`src/rtl/apb_pkg.sv`:
```
// Shared APB definitions: completer FSM states, response codes and byte-lane merge.
package apb_pkg;

    typedef enum logic {
        StIdle   = 1'b0,
        StAccess = 1'b1
    } apb_state_e;

    // Response encodings shared with the bridge's bresp/rresp mapping.
    localparam logic [1:0] RESP_OKAY   = 2'b00;
    localparam logic [1:0] RESP_SLVERR = 2'b10;

    function automatic logic [31:0] byte_merge(input logic [31:0] old_word,
                                               input logic [31:0] new_word,
                                               input logic [3:0]  strb);
        logic [31:0] merged;
        merged = old_word;
        for (int k = 0; k < 4; k++) begin
            if (strb[k]) begin
                merged[8*k +: 8] = new_word[8*k +: 8];
            end
        end
        return merged;
    endfunction

endpackage

```
`src/rtl/apb_addr_decode.sv`:
```
// Combinational window decode for an APB completer: register index plus a single error flag
// covering misalignment, out-of-window (including below-base wrap) and writes to read-only slots.
module apb_addr_decode
    import apb_pkg::*;
#(
    parameter logic [31:0] BASE_ADDR = 32'h0000_0000,
    parameter int unsigned NUM_REGS  = 16,
    parameter logic [15:0] RO_MASK   = 16'h0000,
    parameter int unsigned IDX_W     = 4
) (
    input  logic [31:0]      i_paddr,
    input  logic             i_pwrite,
    output logic [IDX_W-1:0] o_index,
    output logic             o_err
);

    logic [31:0] w_offset;
    logic [29:0] w_word;
    logic        w_align_err;
    logic        w_range_err;
    logic        w_ro_err;

    // Unsigned wrap turns addresses below the base into huge offsets, caught by the range test.
    assign w_offset    = i_paddr - BASE_ADDR;
    assign w_word      = w_offset[31:2];
    assign w_align_err = (w_offset[1:0] != 2'b00);
    assign w_range_err = (w_word >= 30'(NUM_REGS));
    assign o_index     = w_word[IDX_W-1:0];
    assign w_ro_err    = i_pwrite && !w_range_err && RO_MASK[o_index];
    assign o_err       = w_align_err || w_range_err || w_ro_err;

endmodule

```
`src/rtl/apb_regbank_slave.sv`:
```
// APB register bank completer with read-only status slots and programmable wait states.
// Optional build macro APB_REGBANK_WAIT_EN enables the wait counter; otherwise zero-wait.
module apb_regbank_slave
    import apb_pkg::*;
#(
    parameter logic [31:0] BASE_ADDR   = 32'h0000_0000,
    parameter int unsigned NUM_REGS    = 16,
    parameter logic [15:0] RO_MASK     = 16'h0000,
    parameter int unsigned WAIT_CYCLES = 2
) (
    input  logic                     s_axi_clk,
    input  logic                     s_axi_aresetn,
    input  logic [31:0]              paddr,
    input  logic [2:0]               pprot,
    input  logic                     psel,
    input  logic                     penable,
    input  logic                     pwrite,
    input  logic [31:0]              pwdata,
    input  logic [3:0]               pstrb,
    output logic                     pready,
    output logic [31:0]              prdata,
    output logic                     pslverr,
    input  logic [NUM_REGS*32-1:0]   status_in,
    output logic [NUM_REGS*32-1:0]   reg_out
);

    localparam int unsigned IDX_W = (NUM_REGS > 1) ? $clog2(NUM_REGS) : 1;

    apb_state_e       r_state;
    apb_state_e       w_state_next;
    logic [IDX_W-1:0] r_idx;
    logic [IDX_W-1:0] w_idx_next;
    logic             r_err;
    logic             w_err_next;
    logic             r_write;
    logic             w_write_next;
    logic [IDX_W-1:0] w_dec_idx;
    logic             w_dec_err;
    logic             w_cnt_zero;
    logic             w_complete;
    logic             w_do_write;
    logic [1:0]       w_resp;
    logic [31:0]      w_rdata;
    logic [31:0]      w_regs   [NUM_REGS];
    logic [31:0]      w_status [NUM_REGS];
    logic             unused_pprot;

    assign unused_pprot = ^pprot;

    apb_addr_decode #(
        .BASE_ADDR (BASE_ADDR),
        .NUM_REGS  (NUM_REGS),
        .RO_MASK   (RO_MASK),
        .IDX_W     (IDX_W)
    ) u_decode (
        .i_paddr  (paddr),
        .i_pwrite (pwrite),
        .o_index  (w_dec_idx),
        .o_err    (w_dec_err)
    );

`ifdef APB_REGBANK_WAIT_EN
    logic [3:0] r_cnt;
    logic [3:0] w_cnt_next;

    assign w_cnt_zero = (r_cnt == 4'd0);

    always_ff @(posedge s_axi_clk or negedge s_axi_aresetn) begin
        if (!s_axi_aresetn) begin
            r_cnt <= 4'd0;
        end else begin
            r_cnt <= w_cnt_next;
        end
    end
`else
    localparam int unsigned unused_wait_cycles = WAIT_CYCLES;

    assign w_cnt_zero = 1'b1;
`endif

    always_ff @(posedge s_axi_clk or negedge s_axi_aresetn) begin
        if (!s_axi_aresetn) begin
            r_state <= StIdle;
            r_idx   <= '0;
            r_err   <= 1'b0;
            r_write <= 1'b0;
        end else begin
            r_state <= w_state_next;
            r_idx   <= w_idx_next;
            r_err   <= w_err_next;
            r_write <= w_write_next;
        end
    end

    always_comb begin
        w_state_next = r_state;
        w_idx_next   = r_idx;
        w_err_next   = r_err;
        w_write_next = r_write;
        w_complete   = 1'b0;
`ifdef APB_REGBANK_WAIT_EN
        w_cnt_next   = r_cnt;
`endif
        unique case (r_state)
            StIdle: begin
                if (psel && !penable) begin
                    w_state_next = StAccess;
                    w_idx_next   = w_dec_idx;
                    w_err_next   = w_dec_err;
                    w_write_next = pwrite;
`ifdef APB_REGBANK_WAIT_EN
                    w_cnt_next   = 4'(WAIT_CYCLES);
`endif
                end
            end
            StAccess: begin
                // Requester withdrew select: drop the transfer without committing anything.
                if (!psel) begin
                    w_state_next = StIdle;
                end else if (penable) begin
                    if (w_cnt_zero) begin
                        w_complete   = 1'b1;
                        w_state_next = StIdle;
                    end
`ifdef APB_REGBANK_WAIT_EN
                    else begin
                        w_cnt_next = r_cnt - 4'd1;
                    end
`endif
                end
            end
            default: w_state_next = StIdle;
        endcase
    end

    assign w_resp     = r_err ? RESP_SLVERR : RESP_OKAY;
    assign w_do_write = w_complete && !r_err && r_write;
    assign w_rdata    = RO_MASK[r_idx] ? w_status[r_idx] : w_regs[r_idx];

    assign pready  = w_complete;
    assign pslverr = w_complete && (w_resp == RESP_SLVERR);
    assign prdata  = (w_complete && !r_err && !r_write) ? w_rdata : 32'h0;

    for (genvar i = 0; i < NUM_REGS; i++) begin : g_regs
        assign w_status[i] = status_in[32*i +: 32];

        if (RO_MASK[i]) begin : g_ro
            assign w_regs[i] = 32'h0;
        end else begin : g_rw
            logic [31:0] r_word;

            always_ff @(posedge s_axi_clk or negedge s_axi_aresetn) begin
                if (!s_axi_aresetn) begin
                    r_word <= 32'h0;
                end else if (w_do_write && (r_idx == IDX_W'(i))) begin
                    r_word <= byte_merge(r_word, pwdata, pstrb);
                end
            end

            assign w_regs[i] = r_word;
        end

        assign reg_out[32*i +: 32] = w_regs[i];
    end

endmodule

```
`config.mk`:
```
export PLATFORM = asap7
export DESIGN_NAME = apb_regbank_slave
export DESIGN_NICKNAME = d
export VERILOG_FILES = /design/src/rtl/apb_pkg.sv /design/src/rtl/apb_addr_decode.sv /design/src/rtl/apb_regbank_slave.sv
export SDC_FILE = /design/constraint.sdc
export NUM_CORES = 1
export LEC_CHECK = 0
export BUFFER_PORTS_ARGS = -buffer_cell BUFx2_ASAP7_75t_R
export CORE_AREA = 1 1 37.7 37.9
export CORNER = BC
export DETAILED_ROUTE_END_ITERATION = 8
export DIE_AREA = 0 0 38.7 38.9
export PLACE_DENSITY_LB_ADDON = 0.2
export SLEW_MARGIN = 20
export SYNTH_ARGS = -nofsm -noshare
export SYNTH_HDL_FRONTEND = slang
export SYNTH_SLANG_ARGS = --single-unit
```
`constraint.sdc`:
```
# times in ps, capacitances in fF
create_clock -name s_axi_clk -period 245 [get_ports s_axi_clk]
set_input_delay 24.5 -clock s_axi_clk [delete_from_list [all_inputs] [get_ports s_axi_clk]]
set_output_delay 24.5 -clock s_axi_clk [all_outputs]
set_load 1 [all_outputs]
```
==> results of run 1 <==
[per-layer routing]
metal  wire (um)  up-vias
M7             0        -
M2          5680    19800
M6             0        0
M5           463        2
M1             -    12000
M3          6940     2244
M4          1390      427
[state kept, by name, summed over array words and instances (netlist names)]
signal	flops
r_idx	4
r_state	1
g_regs.g_rw.r_word	512
r_err	1
r_write	1
[worst max-delay path, cell delays in order, from the launching register on]
cell         delay [ps]
DFFASRHQNx1          45
BUFx3                20
INVx5                14
BUFx12f              19
NAND2x1               8
OA211x2              30
OR4x1                33
AO222x2              34
BUFx3                16
[path summary, 6_finish.rpt]
| kind | to | slack, ps | depth (start not counted) |
|---|---|---|---|
| setup / recovery | prdata[7] | -100 | 8 |
| hold / removal | g_regs[2].g_rw.r_word[1] | 9 | 5 |
| setup reg to reg | g_regs[6].g_rw.r_word[1] | -32 | 10 |
| hold reg to reg | g_regs[4].g_rw.r_word[8] | 38 | 1 |
| max in group asynchronous | g_regs[7].g_rw.r_word[31] | 123 | 6 |
| min in group asynchronous | g_regs[1].g_rw.r_word[1] | 11 | 5 |
[through the flow]
step	cell area, um2	setup TNS (ps)	utilization [%]
3_5_place_dp	487	-686	36.1
2_1_floorplan	433	0	-
5_1_grt	541	-7272	40.2
3_3_place_gp	487	-688	36.1
4_1_cts	516	-4872	38.3
6_report	541	-4861	40.2
[kinds of logic after synthesis]
| group | Yosys count |
|---|---|
| buffers and inverters | 783 |
| AO/OA/AOI/OAI | 871 |
| AND/OR/NAND/NOR | 909 |
| other | 1 |
| flip-flops | 519 |
[cell type report]
type | instances | area share [%]
tie | 519 | 4.20
sequential | 519 | 36.4
clock inverter | 12 | 0.329
tap | 341 | 1.84
inverter | 525 | 4.27
clock buffer | 44 | 2.21
timing repair buffer | 1042 | 17.7
multi-input combinational | 1780 | 33.1
[power breakdown]
part | internal [mW] | total, mW | switching, mW
Sequential | 2.77 | 2.80 | 0.0311
Combinational | 0.753 | 1.62 | 0.865
Clock | 1.42 | 2.67 | 1.25
Total | 4.94 | 7.09 | 2.15
[timing repair]
item                                   in CTS  in global routing
cloned                                     13                 30
setup buffers                               7                 68
pin swaps                                  27                 68
endpoints found under the hold margin     843                  0
gates resized for setup                    59                308
setup endpoints to repair                  50                441
hold buffers                              146                  0
[Yosys cell counts]
cell type / instances
AO21x1: 545
INVx1: 523
DFFASRHQNx1: 519
NOR2x1: 482
NAND2x1: 292
OA211x2: 192
BUFx2: 177
OA21x2: 67
BUFx3: 56
OR4x1: 38
AO222x2: 32
OAI21x1: 31
AND4x1: 28
AND3x1: 27
BUFx6f: 19
AND2x2: 14
OR3x1: 12
AND5x2: 10
BUFx4f: 6
AO21x2: 4
OR5x1: 4
AND2x4: 1
AND5x1: 1
INVx2: 1
INVx3: 1
TIEHIx1: 1
==> results.md, run 1 <==
* Post-layout net count at 5005
* RSZ-0062 raised after global routing: true
* Number of library cell types mapped by synthesis at 26
* Worst setup path class: reg -> out
* Failing checks: negative setup slack
* Vias in the first global route at 28600
* Overflow after GRT at 0
* Pre-antenna DRT Iters at 4
* Final setup vio count at 220
* Simple-gate share of the synthesized area at 20.2%
* Multi-input gate area at 179 um2
* Status: complete, but fails checks
* Top cell type's share of synthesized area at 47.9%
* IO Pins at 1134
* Data arrival, critical path at 321 ps
* CTS tree: done
* Synthesized area per cell at 0.133 um2
* Vias post-DR at 34500
* Mapped cell area at 410 um2
* Post-Syn Instances at 3083
* Crit Path Max Fanout at 24
* I/O Buffers at 618
* Die Y at 38.9 um
* Clock-pin slew on the worst setup and hold paths at 23 ps
* Worst Skew at 8.83 ps
* First-pass GRT wire length at 19.3 mm
* Xor/xnor share of the synthesized area at 0%
* Post-synthesis compound-gate area fraction at 21.1%
* Most common cell after layout, fill and taps aside: BUFx2
* DRC viols at 0
* Yosys reg bits at 519
* Core area at 1350 um2
* M2 usage at 25.3%
* Minimum clock period at 345 ps
* CP Launch Type: flip-flop
* Drt total wl at 14.5 mm
* Post-Layout Cell Count at 4782
* Worst min path class: in -> reg
* Sequential Area at 197 um2
* H-tree depth at 1
* Hold_sp: pwdata[1]
* Worst setup EP type: output port
* Slew margin rel. at 52.6%
* Starting Density at 30.5%
* Min Hold Slack at 8.90 ps
* Main area contributors after synthesis: DFFASRHQNx1 (48%), AO21x1 (12%), NOR2x1 (10%)
* Register area share after synthesis at 47.9%
* Overall power at 7.09 mW
* Final Hold Viols at 0
* Grt M3 use at 21.6%
* Yosys warns at 1
* Commonest cells after routing, fill and taps aside: BUFx2 (747), AO21x1 (545), INVx1 (521)
* Max Root-Sink Buffers at 3
* Placed insts at 4465
* Area added between synthesis and finish at 31.8%
* Post-synth top area cell: DFFASRHQNx1
* Final cycle utilization of the critical path at 141%
* GRT busiest layer: M2
* Num CTS Buffers at 30
* Actual slew at the worst max-slew pin at 152 ps
* Number of inserted diodes at 0
* Die Area at 1510 um2
* Critical Path Source: r_idx[1]
* Adder-cell share of the synthesized area at 0%
* Wire per inst at 3.03 um
* Place WS at -30.1 ps
* Critical R2R Launch: r_idx[1]
* Pleak at 374 nW
* Largest family of logic cells by synthesized area: compound AO/OA/AOI/OAI gates
* Chip Width at 38.7 um
* Worst-Skew Late Latency at 83 ps
* Power Density at 13100 nW/um2
* Max_cap viols at 0
* Cell row count at 136
* Final GP Congestion at 0.619
* CP required at 221 ps
* Slew Limit Fails at 0
* DRT iter0 DRCs at 735
* Post-detailed-route count of antenna-violating nets at 0
* Final WS setup at -100 ps
* M4 Resource Use GR at 2.93%
* DR vias/cell at 7.21
* Worst vdd ir at 7.73 mV
* Share of cells above drive strength 1 at 35.7%
* Global Route Usage Sum at 10.6%
* Largest net degree at the start of global routing at 63
* Clock sinks at 519
* Fill cells at 7163
* Root buffer cell: BUFx8
* Fmax at 2890 MHz
* DP HPWL at 10.2 mm
Note: power is estimated with default switching activity, not from simulation.
==> inputs of run 2 (changes only) <==
==> constraint.sdc (replaced) <==
# times in ps, capacitances in fF
create_clock -name s_axi_clk -period 245 [get_ports s_axi_clk]
set_input_delay 24.5 -clock s_axi_clk [delete_from_list [all_inputs] [get_ports s_axi_clk]]
set_output_delay 24.5 -clock s_axi_clk [all_outputs]
set_load 0.5 [all_outputs]
==> run 2 against run 1 <==
  * The run still ends with negative setup slack unresolved
  * Clock skew shrank 2.2 ps
  * Sequential cell count unchanged
  * Clock power decreased by 2%
  * Global-route usage barely moved
  * Critical endpoint is now prdata[11]
  * Largest cell class unchanged
  * Largest power group unchanged
==> results.md, run 2 (same netlist as run 1, synthesis figures left out) <==
* CTS tree: done
* Fmax at 2930 MHz
* Die Area at 1510 um2
* Largest registers: g_regs.g_rw.r_word: 512 flops, r_idx: 4 flops
* Area after DPL at 489 um2
* Crit-path max cell delay at 49 ps
* CP required at 221 ps
* Number of inserted diodes at 0
* RSZ-0062 raised after global routing: true
* CP Launch Type: flip-flop
* Cell row count at 136
* Minimum clock period at 342 ps
* M2 usage at 25.7%
* Drt total wl at 14.5 mm
* Post-detailed-route count of antenna-violating nets at 0
* Max reg flops at 512
* Pre-antenna DRT Iters at 4
* M4 Resource Use GR at 2.77%
* DP HPWL at 10.3 mm
* Routed M4 length at 1.38 mm
* Final WS setup at -96.7 ps
* Chip Width at 38.7 um
* Die Y at 38.9 um
* Worst vdd ir at 7.63 mV
* Core area at 1350 um2
* Worst setup path class: reg -> out
* Power Density at 13200 nW/um2
* Worst min path class: in -> reg
* Clock sinks at 519
* Worst Skew at 6.63 ps
* Overflow after GRT at 0
* Slowest cell on the critical path: AO222x2
* Worst-Skew Late Latency at 79 ps
* Final GP Congestion at 0.619
* Pleak at 361 nW
* Wire per inst at 3.01 um
* Min Hold Slack at 6.50 ps
* DR vias/cell at 7.20
* Most common cell after layout, fill and taps aside: BUFx2
* Commonest cells after routing, fill and taps aside: BUFx2 (769), AO21x1 (545), INVx1 (521)
* Overall power at 7.06 mW
* Post-Layout Inst Area at 534 um2
* Vias in the first global route at 28900
* Share of cells above drive strength 1 at 33.6%
* Failing checks: negative setup slack
* Worst setup EP type: output port
* Area added between synthesis and finish at 30.1%
* I/O Buffers at 618
* Cell mode on critical path: BUFx6f
* DRC viols at 0
* Post-Layout Cell Count at 4808
* Final setup vio count at 230
* Slew margin rel. at 38.3%
* Largest net degree at the start of global routing at 65
* Slew Limit Fails at 0
* Num CTS Buffers at 30
* GRT busiest layer: M2
* DRT M2 WL at 5.77 mm
* Actual slew at the worst max-slew pin at 197 ps
* Placed insts at 4485
* Finished Core Util at 39.6%
* Final Hold Viols at 0
* Starting Density at 30.5%
* Post-layout net count at 5033
* Top reg by flops: g_regs.g_rw.r_word
* Clock-pin slew on the worst setup and hold paths at 17 ps
* DRT iter0 DRCs at 833
* Max_cap viols at 0
* Global Route Usage Sum at 10.7%
* H-tree depth at 1
* Grt M3 use at 21.6%
* First-pass GRT wire length at 19.5 mm
* Vias post-DR at 34600
* Root buffer cell: BUFx8
* Final cycle utilization of the critical path at 139%
* M3 wire len at 6.88 mm
* Max Root-Sink Buffers at 3
* CP Cell Sequence: BUFx6f, BUFx4f, AND2x4, AND4x1, BUFx6f, AO222x2, BUFx3
* IO Pins at 1134
* Crit Path Max Fanout at 23
* Data arrival, critical path at 317 ps
* Status: complete, but fails checks
==> run 2: cell count changes in the layout (fill, tap and decap cells not counted), sizes merged <==
| cell | before | now |
|---|---|---|
| BUF | 1086 | 1112 |
| AND2 | 15 | 17 |
| CKINVDC | 3 | 0 |
| INV | 534 | 535 |
==> run 2: cell type report <==
class	count	area (um2)
Tap cell	341	9.94
Fill cell	7126	813
Tie cell	519	22.7
Multi-Input combinational cell	1782	173
Timing Repair Buffer	1067	95.5
Sequential cell	519	197
Clock inverter	9	0.773
Timing Repair inverter	1	0.0729
Clock buffer	45	12.0
Inverter	525	23.1
==> run 2: path summary, 6_finish.rpt <==
path	from	end	slack, ps	depth (start not counted)
worst max-delay path	r_idx[2]	prdata[11]	-97	7
worst max register to register	r_idx[1]	g_regs[11].g_rw.r_word[14]	-21	13
max in group asynchronous	s_axi_aresetn	g_regs[1].g_rw.r_word[16]	115	6
min in group asynchronous	s_axi_aresetn	g_regs[12].g_rw.r_word[28]	7	5
worst min register to register	g_regs[4].g_rw.r_word[8]	g_regs[4].g_rw.r_word[8]	38	1
worst min-delay path	pwdata[16]	g_regs[2].g_rw.r_word[16]	6	5
==> run 2: report_power, final <==
part | internal [mW] | leakage, nW | switching [mW]
Combinational | 0.776 | 281 | 0.873
Clock | 1.41 | 12.4 | 1.21
Sequential | 2.77 | 67.5 | 0.0294
==> run 2: worst max-delay path, delay by kind of cell (launching register included) <==
family	cells	cell delay [ps]
AOI/OAI and AO/OA	1	49
buffers and inverters	4	70
DFF	1	46
and+or+nand+nor	2	39
==> run 2: timing repair <==
action                                  in CTS  in global routing
hold endpoints to repair                   865                  0
pin swaps                                   14                 55
setup buffers                                6                 72
gates cloned                                 6                 22
hold buffers                               165                  0
resized for setup                           55                160
endpoints found under the setup margin      32                222
==> run 2: routing by layer <==
metal	vias up	share of wire (%)
M7	-	0
M5	0	3.1
M1	12100	-
M4	429	9.5
M3	2263	48
M6	0	0
M2	19800	40
==> run 2: metrics by stage <==
| stage | TNS [ps] | worst slack (ps) |
|---|---|---|
| 3_5_place_dp | -682 | -32.0 |
| 3_3_place_gp | -679 | -32.2 |
| 2_1_floorplan | 0 | 22.2 |
| 6_report | -4878 | -96.7 |
| 5_1_grt | -6771 | -108 |
| 4_1_cts | -3089 | -99.3 |
